**src/rtl/operand_forward_ctrl_pkg.sv**
```systemverilog
// Shared definitions for the EX-stage operand forwarding controller:
// mux select codes, destination-tag entry layout and the tag match rule.
package operand_forward_ctrl_pkg;

  localparam int REG_ADDR_WIDTH = 5;

  localparam logic [1:0] FWD_SEL_RF    = 2'b00;
  localparam logic [1:0] FWD_SEL_EXMEM = 2'b01;
  localparam logic [1:0] FWD_SEL_MEMWB = 2'b10;

  typedef struct packed {
    logic                      valid;
    logic [REG_ADDR_WIDTH-1:0] rd;
    logic                      reg_write;
    logic                      mem_read;
  } fwd_tag_t;

  // r0 is hardwired zero, so a writer of r0 never produces a forwardable value
  function automatic logic tag_match(input fwd_tag_t t,
                                     input logic [REG_ADDR_WIDTH-1:0] src,
                                     input logic used);
    return t.valid & t.reg_write & (t.rd != '0) & (t.rd == src) & used;
  endfunction

endpackage

```
**src/rtl/operand_forward_ctrl_tag_stage.sv**
```systemverilog
// One registered destination-tag entry; i_kill loads a bubble instead of i_tag.
module fwd_tag_stage
  import operand_forward_ctrl_pkg::*;
(
  input  logic     clk,
  input  logic     rst_n,
  input  logic     i_kill,
  input  fwd_tag_t i_tag,
  output fwd_tag_t o_tag
);

  fwd_tag_t r_tag;

  always_ff @(posedge clk or negedge rst_n) begin
    if (!rst_n)      r_tag <= '0;
    else if (i_kill) r_tag <= '0;
    else             r_tag <= i_tag;
  end

  assign o_tag = r_tag;

endmodule

```
**src/rtl/operand_forward_ctrl.sv**
```systemverilog
// Forwarding/hazard control: registered EX operand mux selects, load-use stall
// and a saturating stall-cycle counter, driven by an EX/MEM/WB tag pipeline.
module operand_forward_ctrl #(
  parameter int REG_ADDR_WIDTH  = 5,
  parameter int STALL_CNT_WIDTH = 16
) (
  input  logic                       clk,
  input  logic                       rst_n,
  input  logic                       id_valid,
  input  logic [REG_ADDR_WIDTH-1:0]  id_rs,
  input  logic [REG_ADDR_WIDTH-1:0]  id_rt,
  input  logic                       id_uses_rs,
  input  logic                       id_uses_rt,
  input  logic [REG_ADDR_WIDTH-1:0]  id_rd,
  input  logic                       id_reg_write,
  input  logic                       id_mem_read,
  input  logic                       flush,
  output logic [1:0]                 fwd_sel_a,
  output logic [1:0]                 fwd_sel_b,
  output logic                       stall,
  output logic                       ex_valid,
  output logic [STALL_CNT_WIDTH-1:0] stall_count
);
  import operand_forward_ctrl_pkg::*;

  fwd_tag_t w_id_tag, w_ex_tag, w_mem_tag, w_wb_tag;
  logic     w_ex_a, w_ex_b, w_mem_a, w_mem_b;
  logic     w_stall, w_kill_ex, w_unused_wb;

  logic [1:0]                 r_sel_a, r_sel_b;
  logic [STALL_CNT_WIDTH-1:0] r_stall_cnt;

  assign w_id_tag = '{valid: id_valid, rd: id_rd,
                      reg_write: id_reg_write, mem_read: id_mem_read};

  assign w_ex_a  = tag_match(w_ex_tag,  id_rs, id_uses_rs);
  assign w_ex_b  = tag_match(w_ex_tag,  id_rt, id_uses_rt);
  assign w_mem_a = tag_match(w_mem_tag, id_rs, id_uses_rs);
  assign w_mem_b = tag_match(w_mem_tag, id_rt, id_uses_rt);

  // A load result only exists after MEM, so a dependent in ID waits one cycle
  assign w_stall   = id_valid & ~flush & w_ex_tag.mem_read & (w_ex_a | w_ex_b);
  assign w_kill_ex = w_stall | flush;

  fwd_tag_stage u_ex  (.clk, .rst_n, .i_kill(w_kill_ex), .i_tag(w_id_tag),  .o_tag(w_ex_tag));
  fwd_tag_stage u_mem (.clk, .rst_n, .i_kill(1'b0),      .i_tag(w_ex_tag),  .o_tag(w_mem_tag));
  fwd_tag_stage u_wb  (.clk, .rst_n, .i_kill(1'b0),      .i_tag(w_mem_tag), .o_tag(w_wb_tag));

  // WB is tracked but never forwarded: the register file writes before it reads
  assign w_unused_wb = ^w_wb_tag;

  always_ff @(posedge clk or negedge rst_n) begin
    if (!rst_n) begin
      r_sel_a <= FWD_SEL_RF;
      r_sel_b <= FWD_SEL_RF;
    end else if (w_kill_ex) begin
      r_sel_a <= FWD_SEL_RF;
      r_sel_b <= FWD_SEL_RF;
    end else begin
      r_sel_a <= w_ex_a ? FWD_SEL_EXMEM : (w_mem_a ? FWD_SEL_MEMWB : FWD_SEL_RF);
      r_sel_b <= w_ex_b ? FWD_SEL_EXMEM : (w_mem_b ? FWD_SEL_MEMWB : FWD_SEL_RF);
    end
  end

  always_ff @(posedge clk or negedge rst_n) begin
    if (!rst_n)
      r_stall_cnt <= '0;
    else if (w_stall && (r_stall_cnt != '1))
      r_stall_cnt <= r_stall_cnt + STALL_CNT_WIDTH'(1);
  end

  assign fwd_sel_a   = r_sel_a;
  assign fwd_sel_b   = r_sel_b;
  assign stall       = w_stall;
  assign ex_valid    = w_ex_tag.valid;
  assign stall_count = r_stall_cnt;

endmodule

```
**config.mk**
```make
export PLATFORM = ihp-sg13g2
export DESIGN_NAME = operand_forward_ctrl
export DESIGN_NICKNAME = d
export VERILOG_FILES = /design/src/rtl/operand_forward_ctrl_pkg.sv /design/src/rtl/operand_forward_ctrl_tag_stage.sv /design/src/rtl/operand_forward_ctrl.sv
export SDC_FILE = /design/constraint.sdc
export NUM_CORES = 1
export LEC_CHECK = 0
export BUFFER_PORTS_ARGS = -buffer_cell sg13g2_buf_1
export CAP_MARGIN = 10
export CORE_ASPECT_RATIO = 1.4
export CORE_MARGIN = 20
export CORE_UTILIZATION = 54
export DETAILED_ROUTE_END_ITERATION = 16
export GPL_TIMING_DRIVEN = 0
export PLACE_DENSITY = 0.83
export RECOVER_POWER = 50
export SLEW_MARGIN = 5
export SYNTH_ARGS = -nofsm -noshare
export SYNTH_HDL_FRONTEND = slang
export SYNTH_SLANG_ARGS = --single-unit
export TNS_END_PERCENT = 5
```
**constraint.sdc**
```tcl
create_clock -name clk -period 1.49 [get_ports clk]
set_input_delay 0.149 -clock clk [delete_from_list [all_inputs] [get_ports clk]]
set_output_delay 0.149 -clock clk [all_outputs]
set_load 0.02 [all_outputs]
```
Word level (Yosys, flattened, before mapping)
Index checks and enable logic that the tools add are counted.

word-level totals
  register bits after elaboration = 35
  bits in latches = 0
  memory bits (writable) = 0
  ROM bits = 0
  output and inout bits = 22
  memories kept = 0

cells by class
  $add $sub $neg = 1
  $mul = 0
  divide/modulo/power cells = 0
  $lt $le $gt $ge = 0
  equal/unequal tests = 5
  shifts and indexed selects = 0
  mux-type cells = 7
  bitwise logic cells = 18
  reductions and logical operators = 3

operator list
  cell                     count
  $eq A5 B5 Y1             4
  $add A16 B1 Y16 const B  1
  $ne A16 B16 Y1 const B   1
  $and A1 B1 Y1            15
  $mux W2                  6
  $reduce_bool A5 Y1       2
  $mux W8                  1
  $or A1 B1 Y1             2
  $logic_and A1 B1 Y1      1
  $not A1 Y1               1

Longest topological paths before layout
Gate-level depths: netlist of run 1.

  depth in word-level cells = 8
  gate-level depth with buffers = 7

Hierarchy
From an unflattened synthesis of run 1, not the netlist that was laid out.

unflattened totals
  cells, all modules = 161
  area total of the unflattened synthesis = 3180.6 um2

modules (own cells, without submodules)
  module                times used  cells an instance  area an instance (um2)
  operand_forward_ctrl  1           129                2251.7
  fwd_tag_stage         2           16                 464.5

Worst setup path before layout of run 1
OpenSTA, ideal clock, no wires.

  path type = reg2reg
  from = register r_stall_cnt[1] (netlist: stall_count[1])
  to = register r_stall_cnt[11] (netlist: stall_count[11])
  library setup time = 125 ps
  data arrival time = 1060 ps
  required time = 1365 ps
  path slack = 304 ps
  stages on the path, launching flop included = 6
  path buffers = 0
  period minus slack after synthesis = 1186 ps
  path through = dfrbpq_1 > and4_1 > and3_1 > nand3_1 > nor4_1 > xor2_1

between the ends
  longest elaborated chain between the ends = 2
  elaborated cells on any way between the ends = 3

ends and longest elaborated chain
  element                                                  line                        RTL
  start, declared                                          operand_forward_ctrl.sv:31  logic [STALL_CNT_WIDTH-1:0] r_stall_cnt;
  start signal, assigned                                   operand_forward_ctrl.sv:69  r_stall_cnt <= r_stall_cnt + STALL_CNT_WIDTH'(1);
  branches (longest 2 deep; another with $add A16 B1 Y16)  --

Several ways; the timed one is not identified.
A chain may end at the register's enable or synchronous reset.

Worst setup path in the final report of run 1
  from = register u_ex.r_tag (netlist bit u_ex.o_tag[6])
  to = output stall

between the ends
  longest elaborated chain between the ends = 6
  elaborated cells on any way between the ends = 10

ends and longest elaborated chain
  element                     line                                  RTL
  start, declared             operand_forward_ctrl_tag_stage.sv:12  fwd_tag_t r_tag;
  start signal, assigned      operand_forward_ctrl_tag_stage.sv:17  else r_tag <= i_tag;
  $reduce_bool A5 Y1          operand_forward_ctrl_pkg.sv:22        return t.valid & t.reg_write & (t.rd != '0) & (t.rd == src) & used;
  $and A1 B1 Y1 (3 in a row)  operand_forward_ctrl_pkg.sv:22
  $or A1 B1 Y1 (*)            operand_forward_ctrl.sv:42            assign w_stall = id_valid & ~flush & w_ex_tag.mem_read & (w_ex_a | w_ex_b);
  $and A1 B1 Y1 (*)           operand_forward_ctrl.sv:42
  end, declared               operand_forward_ctrl.sv:20            output logic stall,

Mark *: on every way between the ends. The rest lies on a longest branch, timed or not.

==> results.toml, run 1 <==
[critical_path]
cp_slowest_cell = "dfrbpq_2"
ff2ff_setup_slack_ps = 40
path_cells = "xor2_1 -> nor4_2 -> a22oi_1 -> buf_4 -> buf_16 -> buf_16 -> buf_16 -> nor2_2 -> buf_8"
end_kind = "output port"
slowest_delay_ps = 210
worstPathMaxFanout = 6
reg2reg_depth = 10
crit_arrival_ps = 1320
cp-start-kind = "flop"
crit_path_start = "u_ex.o_tag[6]"
timing.rr.start = "u_ex.o_tag[6]"
cpMostUsedCell = "buf_16"
r2r-end = "stall_count[0]"
crit_required_ps = 1340
crit_path_end = "stall"
worst-setup-path-type = "flop to output port"

[route]
drc_errors = 0
drt-initial-drc-count = 96
ant_nets = 0
finalWirelength_um = 5968
vias = 1403
vias_per_cell = 5.870
route.metal3.wl_um = 2381
wl_per_cell_um = 24.97
wl_metal2_um = 3418
first_pass_iters = 4
wl_metal4_um = 168

[floorplanning]
placementRows = 23
taps = 0
dieArea_mm2 = 0.01371
die_w_um = 104.8
io_pins = 45
initial_core_util_pct = 56.85
design.core.area_mm2 = 0.005592
fp.dieH_um = 130.8

[synthesis]
ys_ff_latch = 35
synth.distinct_cells = 28
synth-main-ff-cell = "dfrbpq_1"
syn_area_mm2 = 0.003179
synthCells = 165
synth_top_area_cell = "dfrbpq_1"
seq_area_frac_synth_pct = 53.94
synth_nets = 188
syn_avg_cell_area_um2 = 19.27
synthTopCellsByArea = "dfrbpq_1 54%, xor2_1 11%, nor4_1 3.8%, nand3_1 3.1%, xnor2_1 2.7%"
yosys_warnings = 1
yosysTopAreaCellShare_pct = 53.94

[timing]
slew-limit-headroom_pct = 89.04
max_freq_mhz = 682.9
finalCritPeriodShare_pct = 98.28
whs_ps = 62.06
final-hold-violation-count = 0
grt_setup_unrepaired = "true"
fin_ws_ps = 25.68
tightest_slew_ps = 274.9
skew_ps = 5.813
fin_crit_ps = 1464
finalSetupViolations = 0
drv_fanout = 0
finalMaxSlewViolations = 0

[hold_path]
min_path_type = "input port to flop"

[global_route]
track_usage_pct = 6.241
antenna_found_initial = 0
overflow = 0
grt_pass1_vias = 1422
grt_pass1_wl_um = 9000
grt_max_degree = 9

[final_layout]
n_antenna_cell = 0
syn_to_final_growth_pct = 22.43
finalInstanceArea_mm2 = 0.003892
drive_above_1_share_pct = 13.39
nFillCells = 262
nNetsFinal = 259
final_util_pct = 69.60

[cts]
cts_tree = "done"
cts_made_buffers = 9
cts.htree.levels = 3
cts_hold_buf = 0
cts_sinks = 35
insertion_delay_ps = 230
clk_path_buf_depth = 2
cts-root-buf = "buf_4"
path_clk_slew_ps = 40

[placement]
post-place-ws_ps = -145.2
dp_hpwl_um = 4460
place_area_mm2 = 0.003563
place_congestion = 0.5141
numPortBuffers = 44

[flow_run]
drv_cap = 0

[pwr]
ir_drop_uv = 3592
p_per_area_mw_per_mm2 = 472.3
total_power_uw = 1838
p_leak_uw = 0.1283

[outcome]
status = "finished clean"
## Yosys cell counts (2+ instances only)
cell type and instances:
nor3_1 5, nand3_1 11, nand4_1 3, nand2b_1 4, or4_1 2, a21oi_1 2, and4_1 3, and3_1 2
nor2_1 11, xor2_1 24, or2_1 2, nand2_1 11, inv_1 13, nor4_2 3, a221oi_1 2, dfrbpq_1 35
buf_4 4, nor4_1 11, nor3_2 2, o21ai_1 2, xnor2_1 6
## worst min path at each step
stage                           to  slack (ps)  cells after the start           from
floorplan           u_mem.o_tag[1]         210                      0  u_ex.o_tag[1]
global placement    u_mem.o_tag[1]         230                      0  u_ex.o_tag[1]
detailed placement  u_mem.o_tag[1]         230                      0  u_ex.o_tag[1]
CTS                  u_ex.o_tag[5]          60                      3       id_rd[3]
global route         u_ex.o_tag[5]          50                      3       id_rd[3]
finish               u_ex.o_tag[2]          60                      3       id_rd[0]
## logic make-up after synthesis
logic type      synth area share [%]
simple gates                   23.52
xor+xnor                       13.70
buf+inv                        5.480
compound gates                 2.796
flops                          53.94
mux                           0.5708
## layout by cell type, fill, tap and decap left out
cell and n:
mux2_1 1, nor3_1 5, nor2_2 1, or3_2 1, dfrbpq_2 5, o21ai_1 2, nand4_1 3, dfrbpq_1 30
or4_1 2, nor3_2 2, buf_2 2, buf_8 1, xnor2_1 6, buf_1 55, nand2_1 11, nand3b_1 1
a221oi_1 2, nand3_1 11, or2_1 2, buf_16 3, and3_1 2, nor4_2 4, inv_1 18, and4_1 3
a22oi_1 1, xor2_1 24, buf_4 13, a21o_1 1, nand2b_1 4, or3_1 1, nor2_1 10, nor4_1 10
a21oi_1 2
## worst max-delay path: cells and delay by family (launching register included)
| kind | cells | cell delay [ps] |
|---|---|---|
| AO/OA/AOI/OAI | 1 | 110 |
| flip-flops | 1 | 210 |
| buffers and inverters | 5 | 410 |
| AND/OR/NAND/NOR | 2 | 250 |
| XOR/XNOR | 1 | 110 |
## layer usage
layer / GRT usage [%] / up-vias / share of wire, %
Metal4: 0 / 0 / 2.8
Metal3: 8.642 / 36 / 40
Metal5: 0 / - / 0
Metal1: - / 745 / -
Metal2: 17.40 / 622 / 57
## power breakdown
group	switching, uW	internal, uW
logic	52.5	41.7
registers	13.3	1270
clock network	225	231
## state kept, by name, summed over array words and instances, names as in the netlist
name	count
stall_count	16
u_ex.o_tag	8
u_mem.o_tag	7
fwd_sel_a	2
fwd_sel_b	2
## cell type report
class | instances | area [um2] | share of cell area [%]
Clock inverter | 5 | 27.22 | 0.6993
Inverter | 13 | 70.76 | 1.818
Timing Repair Buffer | 60 | 531.6 | 13.66
Clock buffer | 9 | 130.6 | 3.357
Buffer | 5 | 103.4 | 2.657
Sequential cell | 35 | 1724 | 44.29
Multi-Input combinational cell | 112 | 1305 | 33.52
## metrics by stage
step                      setup TNS (ps)  cells
after floorplan                        0    165
after global placement                 0    209
after detailed placement           -1450    218
after CTS                              0    236
after global routing              -133.6    239
final                                  0    239
## repair_timing
action                     in CTS  in global routing
setup endpoints to repair      16                  2
pin swaps                       7                  5
resized for setup              15                  3
setup buffers                   4                  3
Power figures use the tool's default switching activity.
==> run 2: changes to the inputs <==
Settings changed: CORE_UTILIZATION 54 to 40, PLACE_DENSITY 0.83 to 0.6.
==> run 2 against run 1 <==
Against the previous run:
- count of clock-buffer cells in the layout stayed put
- flip-flop and latch count unchanged
- core utilization down 19 points
- clock skew shrank 2.2 ps
- cell count increased by 0.42%
- total power down 0.10%
- clock power is 0.9% lower
- die area increased by 22%
- worst setup slack gained 110 ps
- non-clock buffer count grew 1
- largest power group unchanged
- highest routed layer unchanged
==> results.toml, run 2 (synthesized netlist as in run 1, its figures left out) <==
[outcome]
status = "finished clean"

[critical_path]
ff2ff_setup_slack_ps = 140
slowest_delay_ps = 210
worst-setup-path-type = "flop to output port"
timing.rr.start = "u_ex.o_tag[4]"
end_kind = "output port"
worstPathMaxFanout = 5
crit_required_ps = 1340
cp-start-kind = "flop"
path_delay_family = "buffers and inverters"
path_depth = 7
reg2reg_depth = 9
cp_slowest_cell = "dfrbpq_2"
r2r-end = "fwd_sel_b[1]"
crit_path_start = "u_ex.o_tag[2]"
path_cells = "xor2_1 -> nor4_2 -> a22oi_1 -> buf_4 -> buf_16 -> nor2_2 -> buf_8"
crit_arrival_ps = 1200
crit_path_end = "stall"
critical_path_buf_inv_count = 3

[route]
first_pass_iters = 4
wl_per_cell_um = 25.01
finalWirelength_um = 6002
ant_nets = 0
vias = 1346
route.metal3.wl_um = 2491
wl_metal4_um = 147
drc_errors = 0
vias_per_cell = 5.608
wl_metal2_um = 3364
drt-initial-drc-count = 57

[cts]
cts.htree.levels = 3
insertion_delay_ps = 220
clk_path_buf_depth = 2
cts_made_buffers = 9
cts_sinks = 35
cts_tree = "done"
path_clk_slew_ps = 40
cts-root-buf = "buf_4"
cts_hold_buf = 0

[final_layout]
final_common_cell = "buf_1"
nNetsFinal = 260
syn_to_final_growth_pct = 20.83
drive_above_1_share_pct = 12.92
n_antenna_cell = 0
largest_register_ffs = 16
nFillCells = 456
final_util_pct = 50.26
final_cell_mix = "57 x buf_1, 30 x dfrbpq_1, 24 x xor2_1, 18 x inv_1, 16 x buf_4"

[hold_path]
min_path_type = "input port to flop"
hold_path.startpoint = "id_rd[4]"

[pwr]
ir_drop_uv = 3450
p_per_area_mw_per_mm2 = 478.1
p_leak_uw = 0.2514
total_power_uw = 1836

[placement]
dp_hpwl_um = 4636
numPortBuffers = 44
place_congestion = 0.5194

[timing]
grt_setup_unrepaired = "false"
skew_ps = 3.608
max_freq_mhz = 738.8
finalCritPeriodShare_pct = 90.85
slew-limit-headroom_pct = 89.77
whs_ps = 63.84
final-hold-violation-count = 0
drv_fanout = 0
fin_crit_ps = 1354
finalSetupViolations = 0
finalMaxSlewViolations = 0
tightest_slew_ps = 256.5

[global_route]
grt_pass1_vias = 1427
grt_max_degree = 9
overflow = 0
antenna_found_initial = 0
track_usage_pct = 5.365
grt_pass1_wl_um = 9597

[flow_run]
drv_cap = 0

[floorplanning]
io_pins = 45
die_w_um = 115.3
placementRows = 27
initial_core_util_pct = 41.60
fp.dieH_um = 145.5
design.core.area_mm2 = 0.007642
dieArea_mm2 = 0.01678
taps = 0
==> run 2: changes by cell type in the layout (fill, tap and decap cells not counted) <==
cell / previous run / this run
buf_16: 3 / 1
buf_4: 13 / 16
buf_2: 2 / 0
buf_1: 55 / 57
==> run 2: per-layer routing <==
layer   share of wire, %  GRT usage [%]  vias to the layer above
Metal4               2.4              0                        0
Metal1                 -              -                      746
Metal3                42          7.472                       19
Metal2                56          15.02                      581
Metal5                 0              0                        -
==> run 2: power by group <==
| part | total [uW] | internal (uW) | switching (uW) |
|---|---|---|---|
| clock network | 452 | 231 | 221 |
| registers | 1290 | 1270 | 13.2 |
| logic | 95.8 | 43.6 | 52.1 |
| total | 1840 | 1550 | 287 |
==> run 2: per-stage QoR <==
stage                     area [um2]  TNS (ps)  worst slack (ps)  cells
after detailed placement        3563     -2235            -202.5    218
after floorplan                 3179         0             304.2    165
after CTS                       3857         0             10.63    238
final                           3841         0             136.4    240
after global routing            3841         0             20.27    240
after global placement          3498         0             182.4    209
==> run 2: timing repair <==
item	CTS	global route
setup endpoints to repair	16	9
resized for setup	17	2
setup buffers	7	3
pin swaps	6	6
==> run 2: worst min path at each step <==
stage | end | slack, ps | depth (start not counted)
detailed placement | u_mem.o_tag[1] | 230 | 0
finish | u_ex.o_tag[6] | 60 | 3
floorplan | u_mem.o_tag[1] | 210 | 0
global placement | u_mem.o_tag[1] | 240 | 0
global route | u_ex.o_tag[5] | 40 | 3
CTS | u_ex.o_tag[5] | 50 | 3
==> run 2: final cells by class <==
cell class                      count  area [um2]  share of cell area, %
Multi-Input combinational cell    112        1305                  33.96
Timing Repair Buffer               62       526.2                  13.70
Sequential cell                    35        1724                  44.87
Buffer                              4       58.06                  1.512
Inverter                           13       70.76                  1.842
Clock inverter                      5       27.22                 0.7086
Clock buffer                        9       130.6                  3.401
==> run 2: tightest hold or removal path: cells and delay by family <==
family | cells | cell delay (ps)
simple gates | 1 | 30
buf+inv | 2 | 80
